## src/rtl/adventure_pkg.sv

```systemverilog
// Shared types for the direction input block: move directions and input FSM states.
// Button vectors are ordered {W, E, S, N} (bit 0 = N).
package adventure_pkg;

  typedef enum logic [2:0] {
    DIR_NONE,
    DIR_N,
    DIR_S,
    DIR_E,
    DIR_W
  } dir_t;

  typedef enum logic [2:0] {
    ST_IDLE,
    ST_DEBOUNCE,
    ST_FIRE,
    ST_HELD,
    ST_RELEASE
  } in_state_t;

  function automatic logic [3:0] dir_onehot(input dir_t d);
    logic [3:0] v;
    case (d)
      DIR_N:   v = 4'b0001;
      DIR_S:   v = 4'b0010;
      DIR_E:   v = 4'b0100;
      DIR_W:   v = 4'b1000;
      default: v = 4'b0000;
    endcase
    return v;
  endfunction

  // Zero or several buttons map to DIR_NONE, so ambiguous chords are never latched.
  function automatic dir_t onehot_dir(input logic [3:0] v);
    dir_t d;
    case (v)
      4'b0001: d = DIR_N;
      4'b0010: d = DIR_S;
      4'b0100: d = DIR_E;
      4'b1000: d = DIR_W;
      default: d = DIR_NONE;
    endcase
    return d;
  endfunction

endpackage

```

## src/rtl/btn_sync.sv

```systemverilog
// Two-flop synchronizer for one raw asynchronous push button.
module btn_sync (
  input  logic clk,
  input  logic reset,
  input  logic d_i,
  output logic q_o
);

  logic meta_q;
  logic sync_q;

  always_ff @(posedge clk) begin
    if (reset) begin
      meta_q <= 1'b0;
      sync_q <= 1'b0;
    end else begin
      meta_q <= d_i;
      sync_q <= meta_q;
    end
  end

  assign q_o = sync_q;

endmodule

```

## src/rtl/direction_input.sv

```systemverilog
// Debounced four-way direction input emitting single-cycle move pulses.
// Optional hold-to-repeat is compiled in with the DIR_AUTOREPEAT_EN macro.
module direction_input
  import adventure_pkg::*;
#(
  parameter int DEBOUNCE_CYCLES = 16,
  parameter int REPEAT_CYCLES   = 1024
) (
  input  logic clk,
  input  logic reset,
  input  logic btn_n,
  input  logic btn_s,
  input  logic btn_e,
  input  logic btn_w,
  input  logic lock,
  output logic N,
  output logic S,
  output logic E,
  output logic W
);

  localparam int CW = $clog2(DEBOUNCE_CYCLES + 1);
  localparam logic [CW-1:0] CNT_LAST = CW'(DEBOUNCE_CYCLES - 1);

  if (DEBOUNCE_CYCLES < 1 || DEBOUNCE_CYCLES > 65535 ||
      REPEAT_CYCLES < 1 || REPEAT_CYCLES > 1048575) begin : g_bad_param
    $error("direction_input: parameter out of range");
  end

  logic [3:0] raw_vec;
  logic [3:0] sync_vec;
  logic       dir_match;
  logic       rep_fire;

  in_state_t  state_q;
  dir_t       dir_q;
  logic [CW-1:0] cnt_q;
  logic [3:0] pulse_q;

  assign raw_vec = {btn_w, btn_e, btn_s, btn_n};

  for (genvar gi = 0; gi < 4; gi++) begin : g_sync
    btn_sync u_sync (
      .clk   (clk),
      .reset (reset),
      .d_i   (raw_vec[gi]),
      .q_o   (sync_vec[gi])
    );
  end

  assign dir_match = (sync_vec == dir_onehot(dir_q));

`ifdef DIR_AUTOREPEAT_EN
  localparam int RW = $clog2(REPEAT_CYCLES + 1);
  localparam logic [RW-1:0] REP_LAST = RW'(REPEAT_CYCLES - 1);

  logic [RW-1:0] rep_q;

  always_ff @(posedge clk) begin
    if (reset) begin
      rep_q <= '0;
    end else if (state_q == ST_HELD && dir_match) begin
      rep_q <= (rep_q == REP_LAST) ? '0 : rep_q + 1'b1;
    end else begin
      rep_q <= '0;
    end
  end

  assign rep_fire = (state_q == ST_HELD) && dir_match && (rep_q == REP_LAST);
`else
  assign rep_fire = 1'b0;
`endif

  // Pulses are registered on the edge that enters FIRE, so they appear during FIRE.
  always_ff @(posedge clk) begin
    if (reset) begin
      state_q <= ST_IDLE;
      dir_q   <= DIR_NONE;
      cnt_q   <= '0;
      pulse_q <= '0;
    end else begin
      pulse_q <= '0;
      case (state_q)
        ST_IDLE: begin
          if (onehot_dir(sync_vec) != DIR_NONE) begin
            dir_q   <= onehot_dir(sync_vec);
            cnt_q   <= '0;
            state_q <= ST_DEBOUNCE;
          end
        end
        ST_DEBOUNCE: begin
          if (!dir_match) begin
            state_q <= ST_IDLE;
          end else if (cnt_q == CNT_LAST) begin
            state_q <= ST_FIRE;
            if (!lock) pulse_q <= dir_onehot(dir_q);
          end else begin
            cnt_q <= cnt_q + 1'b1;
          end
        end
        ST_FIRE: begin
          state_q <= ST_HELD;
        end
        ST_HELD: begin
          if (sync_vec == 4'b0000) begin
            cnt_q   <= '0;
            state_q <= ST_RELEASE;
          end else if (rep_fire && !lock) begin
            pulse_q <= dir_onehot(dir_q);
          end
        end
        ST_RELEASE: begin
          if (sync_vec != 4'b0000) begin
            state_q <= ST_HELD;
          end else if (cnt_q == CNT_LAST) begin
            state_q <= ST_IDLE;
          end else begin
            cnt_q <= cnt_q + 1'b1;
          end
        end
        default: state_q <= ST_IDLE;
      endcase
    end
  end

  assign N = pulse_q[0];
  assign S = pulse_q[1];
  assign E = pulse_q[2];
  assign W = pulse_q[3];

endmodule

```

## config.mk

```make
export PLATFORM = asap7
export DESIGN_NAME = direction_input
export DESIGN_NICKNAME = d
export VERILOG_FILES = /design/src/rtl/adventure_pkg.sv /design/src/rtl/btn_sync.sv /design/src/rtl/direction_input.sv
export SDC_FILE = /design/constraint.sdc
export NUM_CORES = 1
export LEC_CHECK = 0
export BUFFER_PORTS_ARGS = -buffer_cell BUFx2_ASAP7_75t_R
export CORE_MARGIN = 1
export CORE_UTILIZATION = 59
export CORNER = WC
export CTS_CLUSTER_DIAMETER = 40
export DETAILED_ROUTE_END_ITERATION = 8
export GPL_TIMING_DRIVEN = 0
export HOLD_SLACK_MARGIN = 12.0
export PLACE_DENSITY = 0.82
export RECOVER_POWER = 50
export SLEW_MARGIN = 20
export SYNTH_ARGS = -nofsm -noshare
export SYNTH_HDL_FRONTEND = slang
export SYNTH_SLANG_ARGS = --single-unit
```

## constraint.sdc

```tcl
# times in ps, capacitances in fF
create_clock -name clk -period 470 [get_ports clk]
set_clock_uncertainty 10 [all_clocks]
set_input_delay 23.5 -clock clk [delete_from_list [all_inputs] [get_ports clk]]
set_output_delay 23.5 -clock clk [all_outputs]
set_load 1 [all_outputs]
```

==> results of run 1 <==
how the worst min path moves through the flow:
stage               startpoint                 endpoint  slack, ps  cells past startpoint
floorplan                btn_n  g_sync[0].u_sync.meta_q         23                      1
detailed placement       btn_w  g_sync[3].u_sync.meta_q         49                      2
finish                    lock               pulse_q[0]         15                      4
global route              lock               pulse_q[0]         17                      4
CTS                       lock               pulse_q[0]         15                      4
global placement         btn_w  g_sync[3].u_sync.meta_q         49                      2
logic make-up after synthesis:
group | after synthesis
simple gates | 66
compound gates | 33
buf+inv | 31
flops | 23
xor+xnor | 3
routing by layer:
layer | up-vias | track usage (%) | wire [um]
M7 | - | 0 | 0
M6 | 0 | 0 | 0
M5 | 0 | 1.51 | 4
M4 | 6 | 2.29 | 26
M3 | 54 | 16.0 | 174
M2 | 748 | 13.3 | 111
M1 | 586 | - | -
flip-flops by register name, summed over array words and instances (netlist names):
register and count:
pulse_q 4, cnt_q 5, g_sync.u_sync.q_o 4, g_sync.u_sync.meta_q 4
dir_q 3, state_q 3
cell type report:
type	instances	area [um^2]
buffer	10	1.30
clock buffer	4	0.423
fill	171	9.45
inverter	21	0.977
multi-input combinational	102	10.9
sequential	23	6.71
tap	42	1.22
timing repair buffer	24	1.75
what timing repair did:
item	4_1_cts	5_1_grt
gates resized for setup	0	0
hold buffers	14	0
setup endpoints to repair	0	0
hold endpoints to repair	18	0
worst max-delay path, cell delays in order, from the launching register on:
cell and delay, ps:
DFFHQNx1 101, BUFx12f 37, INVx2 20, OR3x1 44
AO221x1 58, OA211x2 56, BUFx6f 33, OR3x1 41
AO33x2 64
report_power, final:
| group | leakage [uW] | switching [uW] | total, uW | internal [uW] |
|---|---|---|---|---|
| combinational | 0.219 | 31.7 | 62.7 | 30.8 |
| sequential | 0.0608 | 2.30 | 52.4 | 50.1 |
| clock | 0.00707 | 14.4 | 26.6 | 12.2 |
| total | 0.287 | 48.4 | 142 | 93.0 |
per-stage QoR:
step                std cells  setup slack (ps)  hold WS [ps]  total power [uW]  utilization [%]
floorplan                 156              28.7          23.1               109                -
global placement          208              15.7          48.9               114             66.8
detailed placement        208              12.4          49.2               115             66.8
CTS                       226              7.79          15.4               142             71.2
global route              226              1.87          17.1               146             71.2
finish                    226              9.41          15.3               142             71.2
cells in the final DEF, fill, tap and decap left out, types with 2 or more instances in the layout:
cell	Yosys	layout
DFFHQNx1	23	23
NOR3x1	4	4
NAND2x1	9	9
NOR2x1	9	9
OA21x2	4	4
OR2x2	4	4
XOR2x2	3	3
AND3x1	10	10
BUFx2	3	30
INVx2	4	4
AO33x2	2	2
OR3x1	13	13
OAI21x1	6	6
AO31x2	2	2
AOI21x1	6	6
AND2x2	9	9
AO221x1	3	3
BUFx6f	5	5
OR4x1	4	4
AO21x1	4	4
INVx1	17	17
==> flow_summary.ini, run 1 <==
[outcome]
status = finished clean

[critical_path]
r2r-end = cnt_q[1]
path_max_fanout = 8
reg2reg_from = dir_q[2]
end_kind = flop
crit_path_end = cnt_q[1]
crit_start = dir_q[2]
cp.required_ps = 538
r2r_slack_ps = 9
start_kind = flop
cp_data_arrival_time_ps = 528
r2r_cells = 8
critPathKind = flop to flop

[clock_network]
cts.sinks = 23
clkSlewWorstSetupHoldPaths_ps = 60
tritoncts = built
cts_setup_buffers = 0
clockRootBuffer = BUFx2
numCtsBuffers = 3
cts_htree_levels = 1
insertion_delay_ps = 75
clockBufferDepth = 2

[yosys]
syn-num-nets = 163
ys_seq_area_share_pct = 33.7
synth_ff_type = DFFHQNx1
synth_area_per_cell_um2 = 0.128
yosys_warnings = 1
syn-instance-count = 156
synth_xor_area_share_pct = 2.42
netlist-cell-type-count = 33
ys_ff_latch = 23
synth_most_common_cell = DFFHQNx1
synth-simple-area-share_pct = 31.6
async_reset_ff_share_pct = 0
synth_top_area_share_pct = 33.7
ys_top_cells_by_count = DFFHQNx1 (23), INVx1 (17), OR3x1 (13)
synth_comb_area_leader = simple AND/OR/NAND/NOR gates
netlist_area_um2 = 19.9
synth_compound_area_share_pct = 20.9
netlist_top_cells_area = DFFHQNx1 (34%), OR3x1 (5.7%), AND3x1 (4.4%)
synth_area_leader_cell = DFFHQNx1
synth_fa_ha_area_share_pct = 0

[timing]
max_freq_ghz = 2.17
finalSetupViolCount = 0
fin_crit_ps = 461
slew_viol_final = 0
worstMarginPinSlew_ps = 97.5
hold_viol = 0
rsz0062_at_grt = no
slew_headroom_pct = 69.5
setup_tns_ps = 0
finalCritPeriodShare_pct = 98.0

[cells_and_area]
fin_area_um2 = 23.3
layout.nets = 192
diodes = 0
areaGrowthSynthToFinish_pct = 17.1
drive_gt1_share_pct = 39.1

[die]
die_y_um = 7.81
dieArea_um2 = 61.0
fp.coreArea_um2 = 32.8
chipWidth_um = 7.81
ioPinCount = 11
num_rows = 21
start_util_pct = 60.8

[global_routing]
grt_pass1_vias = 1375
overflow = 0
grt_usage_pct = 6.87
grt_max_degree = 14
grt_pass1_wl_um = 539

[placed_design]
gp_congestion = 0.484
numPortBuffers = 10
placed_cell_area_um2 = 21.9
dp_hpwl_um = 237

[route]
via_per_inst = 6.17
drt-pass1-iter-count = 3
via_count = 1394
drtIter0Drc = 30
antenna_left = 0
post_drt_wl_per_cell_um = 1.40
drc = 0
drt-total-wl_um = 316

[power]
power.leakage_uw = 0.287
ir_drop_uv = 4900
powerDensity_nw_per_um2 = 6080

[worst_hold_path]
worstHoldPathType = input pin to flop

[flow_run]
max_cap_violations = 0
(Power assumes the default switching activity.)
==> run 2, diff against run 1 <==
==> constraint.sdc (replaced) <==
# times in ps, capacitances in fF
create_clock -name clk -period 470 [get_ports clk]
set_clock_uncertainty 10 [all_clocks]
set_input_delay 47 -clock clk [delete_from_list [all_inputs] [get_ports clk]]
set_output_delay 47 -clock clk [all_outputs]
set_load 1 [all_outputs]
==> run 2 against run 1 <==
Effect of this change: design area decreased by 1.9%; worst hold slack better by 0.35 ps; die area is the same; critical path depth stayed put; via count is 0.72% lower; power fell by 0.68%; count of clock-buffer cells in the layout stayed put; global-route usage fell by 0.072 points; sequential share of layout area grew 0.55 points; highest routed layer unchanged; sequential cell count did not move; core utilization decreased by 1.3 points.
==> flow_summary.ini, run 2 (same netlist as run 1, synthesis figures left out) <==
[die]
die_y_um = 7.81
dieArea_um2 = 61.0
num_rows = 21
start_util_pct = 60.8
ioPinCount = 11
chipWidth_um = 7.81
fp.coreArea_um2 = 32.8

[power]
powerDensity_nw_per_um2 = 6150
power_uw = 141
p_clk_share_pct = 18.7
seqPwrFrac_pct = 37.2
power.leakage_uw = 0.279
p_int_uw = 92.5
p_sw_uw = 47.9
swShare_pct = 34.1
ir_drop_uv = 4850
combPwrFrac_pct = 44.0

[flow_run]
max_cap_violations = 0

[global_routing]
grt_pass1_vias = 1355
grt_pass1_wl_um = 530
grt_max_degree = 14
grt_usage_pct = 6.80
overflow = 0

[worst_hold_path]
worstHoldPathType = input pin to flop

[placed_design]
placed_cell_area_um2 = 21.9
dp_hpwl_um = 237
gp_congestion = 0.484
numPortBuffers = 10

[route]
drc = 0
antenna_left = 0
post_drt_wl_per_cell_um = 1.42
drtIter0Drc = 31
via_count = 1384
drt-pass1-iter-count = 3
wl_m4_um = 25
m2_length_um = 112
drt-total-wl_um = 312
wl_m3_um = 170
via_per_inst = 6.29

[cells_and_area]
seqCellArea_um2 = 6.71
n_fill_cell = 180
regMostFlops = cnt_q
final_cell_mix = BUFx2 (24), DFFHQNx1 (23), INVx1 (17)
fin_area_um2 = 22.9
diodes = 0
areaGrowthSynthToFinish_pct = 14.9
largest_reg_flops = 5
layout.nets = 186
drive_gt1_share_pct = 37.1
multi_input_area_um2 = 10.9
final_common_cell = BUFx2

[timing]
finalCritPeriodShare_pct = 98.5
worstMarginPinSlew_ps = 97.4
finalSetupViolCount = 0
rsz0062_at_grt = no
hold_slack_ps = 15.7
max_freq_ghz = 2.16
setup_tns_ps = 0
fin_crit_ps = 463
slew_viol_final = 0
hold_viol = 0
slew_headroom_pct = 69.6

[critical_path]
path_max_fanout = 8
cp.required_ps = 536
cp_data_arrival_time_ps = 529
start_kind = flop
end_kind = flop
critPathKind = flop to flop

[clock_network]
cts.sinks = 23
cts_htree_levels = 1
numCtsBuffers = 3
clkSlewWorstSetupHoldPaths_ps = 61
insertion_delay_ps = 74
clockRootBuffer = BUFx2
tritoncts = built
clockBufferDepth = 2

[outcome]
status = finished clean
[run 2: cell types whose count changed in the layout (fill, tap and decap cells not counted)]
cell and delta:
BUFx2 -6
[run 2: power by group through the flow]
stage          registers, uW  clock network (uW)  logic, uW
3_5_place_dp            54.4                   0       60.9
3_3_place_gp            54.3                   0       59.7
5_1_grt                 52.7                27.8       64.7
4_1_cts                 52.5                26.8       61.9
2_1_floorplan           54.1                   0       55.4
6_report                52.4                26.3       62.0
[run 2: metal layers]
metal | share of wire (%) | GRT usage, %
M7 | 0 | 0
M6 | 0 | 0
M2 | 36 | 13.1
M3 | 54 | 16.0
M4 | 8.0 | 2.15
M5 | 1.3 | 1.51
[run 2: cell type report]
cell class	count	share of cell area (%)
multi-input combinational	102	47.8
sequential	23	29.3
timing repair buffer	18	5.74
buffer	10	5.67
tap	42	5.35
inverter	21	4.27
clock buffer	4	1.85
[run 2: path summary, 6_finish.rpt]
path / start / end / slack (ps) / cells after the start
worst min register to register: g_sync[1].u_sync.meta_q / g_sync[1].u_sync.q_o / 54 / 1
worst max-delay path: dir_q[2] / cnt_q[1] / 7 / 8
worst max register to register: dir_q[2] / cnt_q[1] / 7 / 8
worst min-delay path: lock / pulse_q[0] / 16 / 3
[run 2: repair_timing]
| item | 4_1_cts | 5_1_grt |
|---|---|---|
| resized for setup | 0 | 0 |
| hold endpoints to repair | 4 | 0 |
| hold buffers | 8 | 0 |
| setup endpoints to repair | 0 | 0 |
| setup buffers | 0 | 0 |
[run 2: per-stage QoR]
stage	worst slack (ps)	util (%)	std cells
after detailed placement	12.4	66.8	208
after global placement	15.7	66.8	208
final	6.99	69.8	220
after global routing	2.44	69.8	220
after CTS	7.79	69.8	220
after floorplan	28.7	-	156
[run 2: worst max-delay path: stages (launching register included)]
cell      delay [ps]
DFFHQNx1         101
BUFx12f           37
INVx2             20
OR3x1             44
AO221x1           58
OA211x2           56
BUFx6f            33
OR3x1             42
AO33x2            64
==> run 3, diff against run 2 <==
--- a/config.mk
+++ b/config.mk
@@ -6,6 +6,7 @@
 export NUM_CORES = 1
 export LEC_CHECK = 0
 export BUFFER_PORTS_ARGS = -buffer_cell BUFx2_ASAP7_75t_R
+export CORE_ASPECT_RATIO = 0.7
 export CORE_MARGIN = 1
 export CORE_UTILIZATION = 59
 export CORNER = WC
==> run 3 against run 2 <==
Effect of this change: critical path depth unchanged; wire length down 2.2%; die area grew 0.60%; combinational power rose by 1%; sequential cell count is the same; clock power decreased by 22%; core utilization up 1.5 points; via count down 0.51%; first-iteration DRC count is 3.2% higher; count of clock-buffer cells in the layout stayed put; worst setup slack better by 5.1 ps; critical path type unchanged; critical endpoint unchanged.
==> flow_summary.ini, run 3 (same netlist as run 1, synthesis figures left out) <==
[power]
swShare_pct = 35.3
p_sw_uw = 47.8
p_int_uw = 87.4
combPwrFrac_pct = 46.2
power_uw = 135
seqPwrFrac_pct = 38.6
power.leakage_uw = 0.277
p_clk_share_pct = 15.2
powerDensity_nw_per_um2 = 5980
ir_drop_uv = 1960

[critical_path]
path_max_fanout = 9
r2r_slack_ps = 12
end_kind = flop
path_buf_inv = 2
worst-path-stages = 8
crit_start = dir_q[1]
start_kind = flop
r2r-end = cnt_q[1]
critPathKind = flop to flop
crit_path_end = cnt_q[1]
cp_top_family = compound AO/OA/AOI/OAI gates
reg2reg_from = dir_q[1]
cp.required_ps = 533
cp_data_arrival_time_ps = 521
r2r_cells = 8
path_cells = BUFx6f, NAND2x2, OR3x1, AO221x1, OA211x2, BUFx6f, OR3x1, AO33x2
crit_slowest_cell = DFFHQNx1
slowest_delay_ps = 91

[die]
fp.coreArea_um2 = 31.7
chipWidth_um = 8.94
start_util_pct = 62.8
dieArea_um2 = 61.4
die_y_um = 6.86
num_rows = 17
ioPinCount = 11

[route]
via_count = 1377
drc = 0
m2_length_um = 125
antenna_left = 0
drt-total-wl_um = 305
wl_m3_um = 149
via_per_inst = 6.43
drt-pass1-iter-count = 3
post_drt_wl_per_cell_um = 1.43
drtIter0Drc = 32
wl_m4_um = 27

[timing]
rsz0062_at_grt = no
hold_viol = 0
max_freq_ghz = 2.18
setup_tns_ps = 0
finalCritPeriodShare_pct = 97.4
slew_headroom_pct = 70.0
worstMarginPinSlew_ps = 96.0
fin_crit_ps = 458
setup_ws_ps = 12.1
slew_viol_final = 0
finalSetupViolCount = 0

[placed_design]
placed_cell_area_um2 = 21.6
dpl.cell_count = 200
dp_slack_ps = 12.2
numPortBuffers = 10
gp_congestion = 0.522
dp_hpwl_um = 228

[worst_hold_path]
worstHoldPathType = input pin to flop

[outcome]
status = finished clean

[cells_and_area]
regMostFlops = cnt_q
diodes = 0
fin_area_um2 = 22.6
final_cell_mix = BUFx2 (27), DFFHQNx1 (23), INVx1 (17)
final_common_cell = BUFx2
largest_reg_flops = 5
layout.nets = 188
areaGrowthSynthToFinish_pct = 13.6
drive_gt1_share_pct = 37.8
stdcell_count = 214

[global_routing]
grt_usage_pct = 6.33
grt_max_degree = 13
grt_pass1_wl_um = 509
overflow = 0
grt_pass1_vias = 1235

[clock_network]
clkSlewWorstSetupHoldPaths_ps = 63
cts.sinks = 23
tritoncts = built
clockBufferDepth = 2
cts_htree_levels = 1
insertion_delay_ps = 73
numCtsBuffers = 3
clockRootBuffer = BUFx2

[flow_run]
max_cap_violations = 0
run 3: cell type report:
class,count,area [um^2]
multi-input combinational,102,10.9
fill,165,9.10
sequential,23,6.71
timing repair buffer,20,1.46
buffer,10,1.27
tap,34,0.991
inverter,21,0.977
clock buffer,4,0.292
run 3: per-stage QoR:
| stage | util, % | hold WS [ps] |
|---|---|---|
| 6_report | 71.3 | 14.3 |
| 5_1_grt | 71.3 | 15.5 |
| 4_1_cts | 71.0 | 15.8 |
| 3_5_place_dp | 68.2 | 62.7 |
| 3_3_place_gp | 68.2 | 62.2 |
| 2_1_floorplan | - | 46.6 |
run 3: worst min-delay path, stage by stage:
cell and delay [ps]:
BUFx2 19, OR4x1 41, NOR2x1 22
run 3: repair_timing:
action,in CTS,in global routing
setup endpoints to repair,0,2
hold buffers,8,0
gates resized for setup,0,1
setup buffers,0,2
endpoints found under the hold margin,4,0
run 3: metal layers:
layer  share of wire (%)  track usage (%)  vias to the layer above
M6                     0                0                        0
M1                     -                -                      578
M3                    49             12.8                       58
M7                     0                0                        -
M4                   8.9             3.20                        5
M5                  0.66            0.970                        0
M2                    41             13.8                      736
run 3: worst min-delay path by stage:
stage,from,end,slack (ps),cells past startpoint
6_report,lock,pulse_q[0],14,3
5_1_grt,lock,pulse_q[0],15,3
4_1_cts,lock,pulse_q[0],16,3
3_5_place_dp,g_sync[3].u_sync.meta_q,g_sync[3].u_sync.q_o,63,1
3_3_place_gp,g_sync[3].u_sync.meta_q,g_sync[3].u_sync.q_o,62,1
2_1_floorplan,btn_n,g_sync[0].u_sync.meta_q,47,1
run 3: power by group through the flow:
stage	sequential [uW]	combinational [uW]	clock, uW
floorplan	54.1	55.4	0
global placement	54.3	59.8	0
detailed placement	54.3	60.8	0
CTS	52.3	61.9	20.5
global route	52.4	65.3	22.0
finish	52.2	62.6	20.6
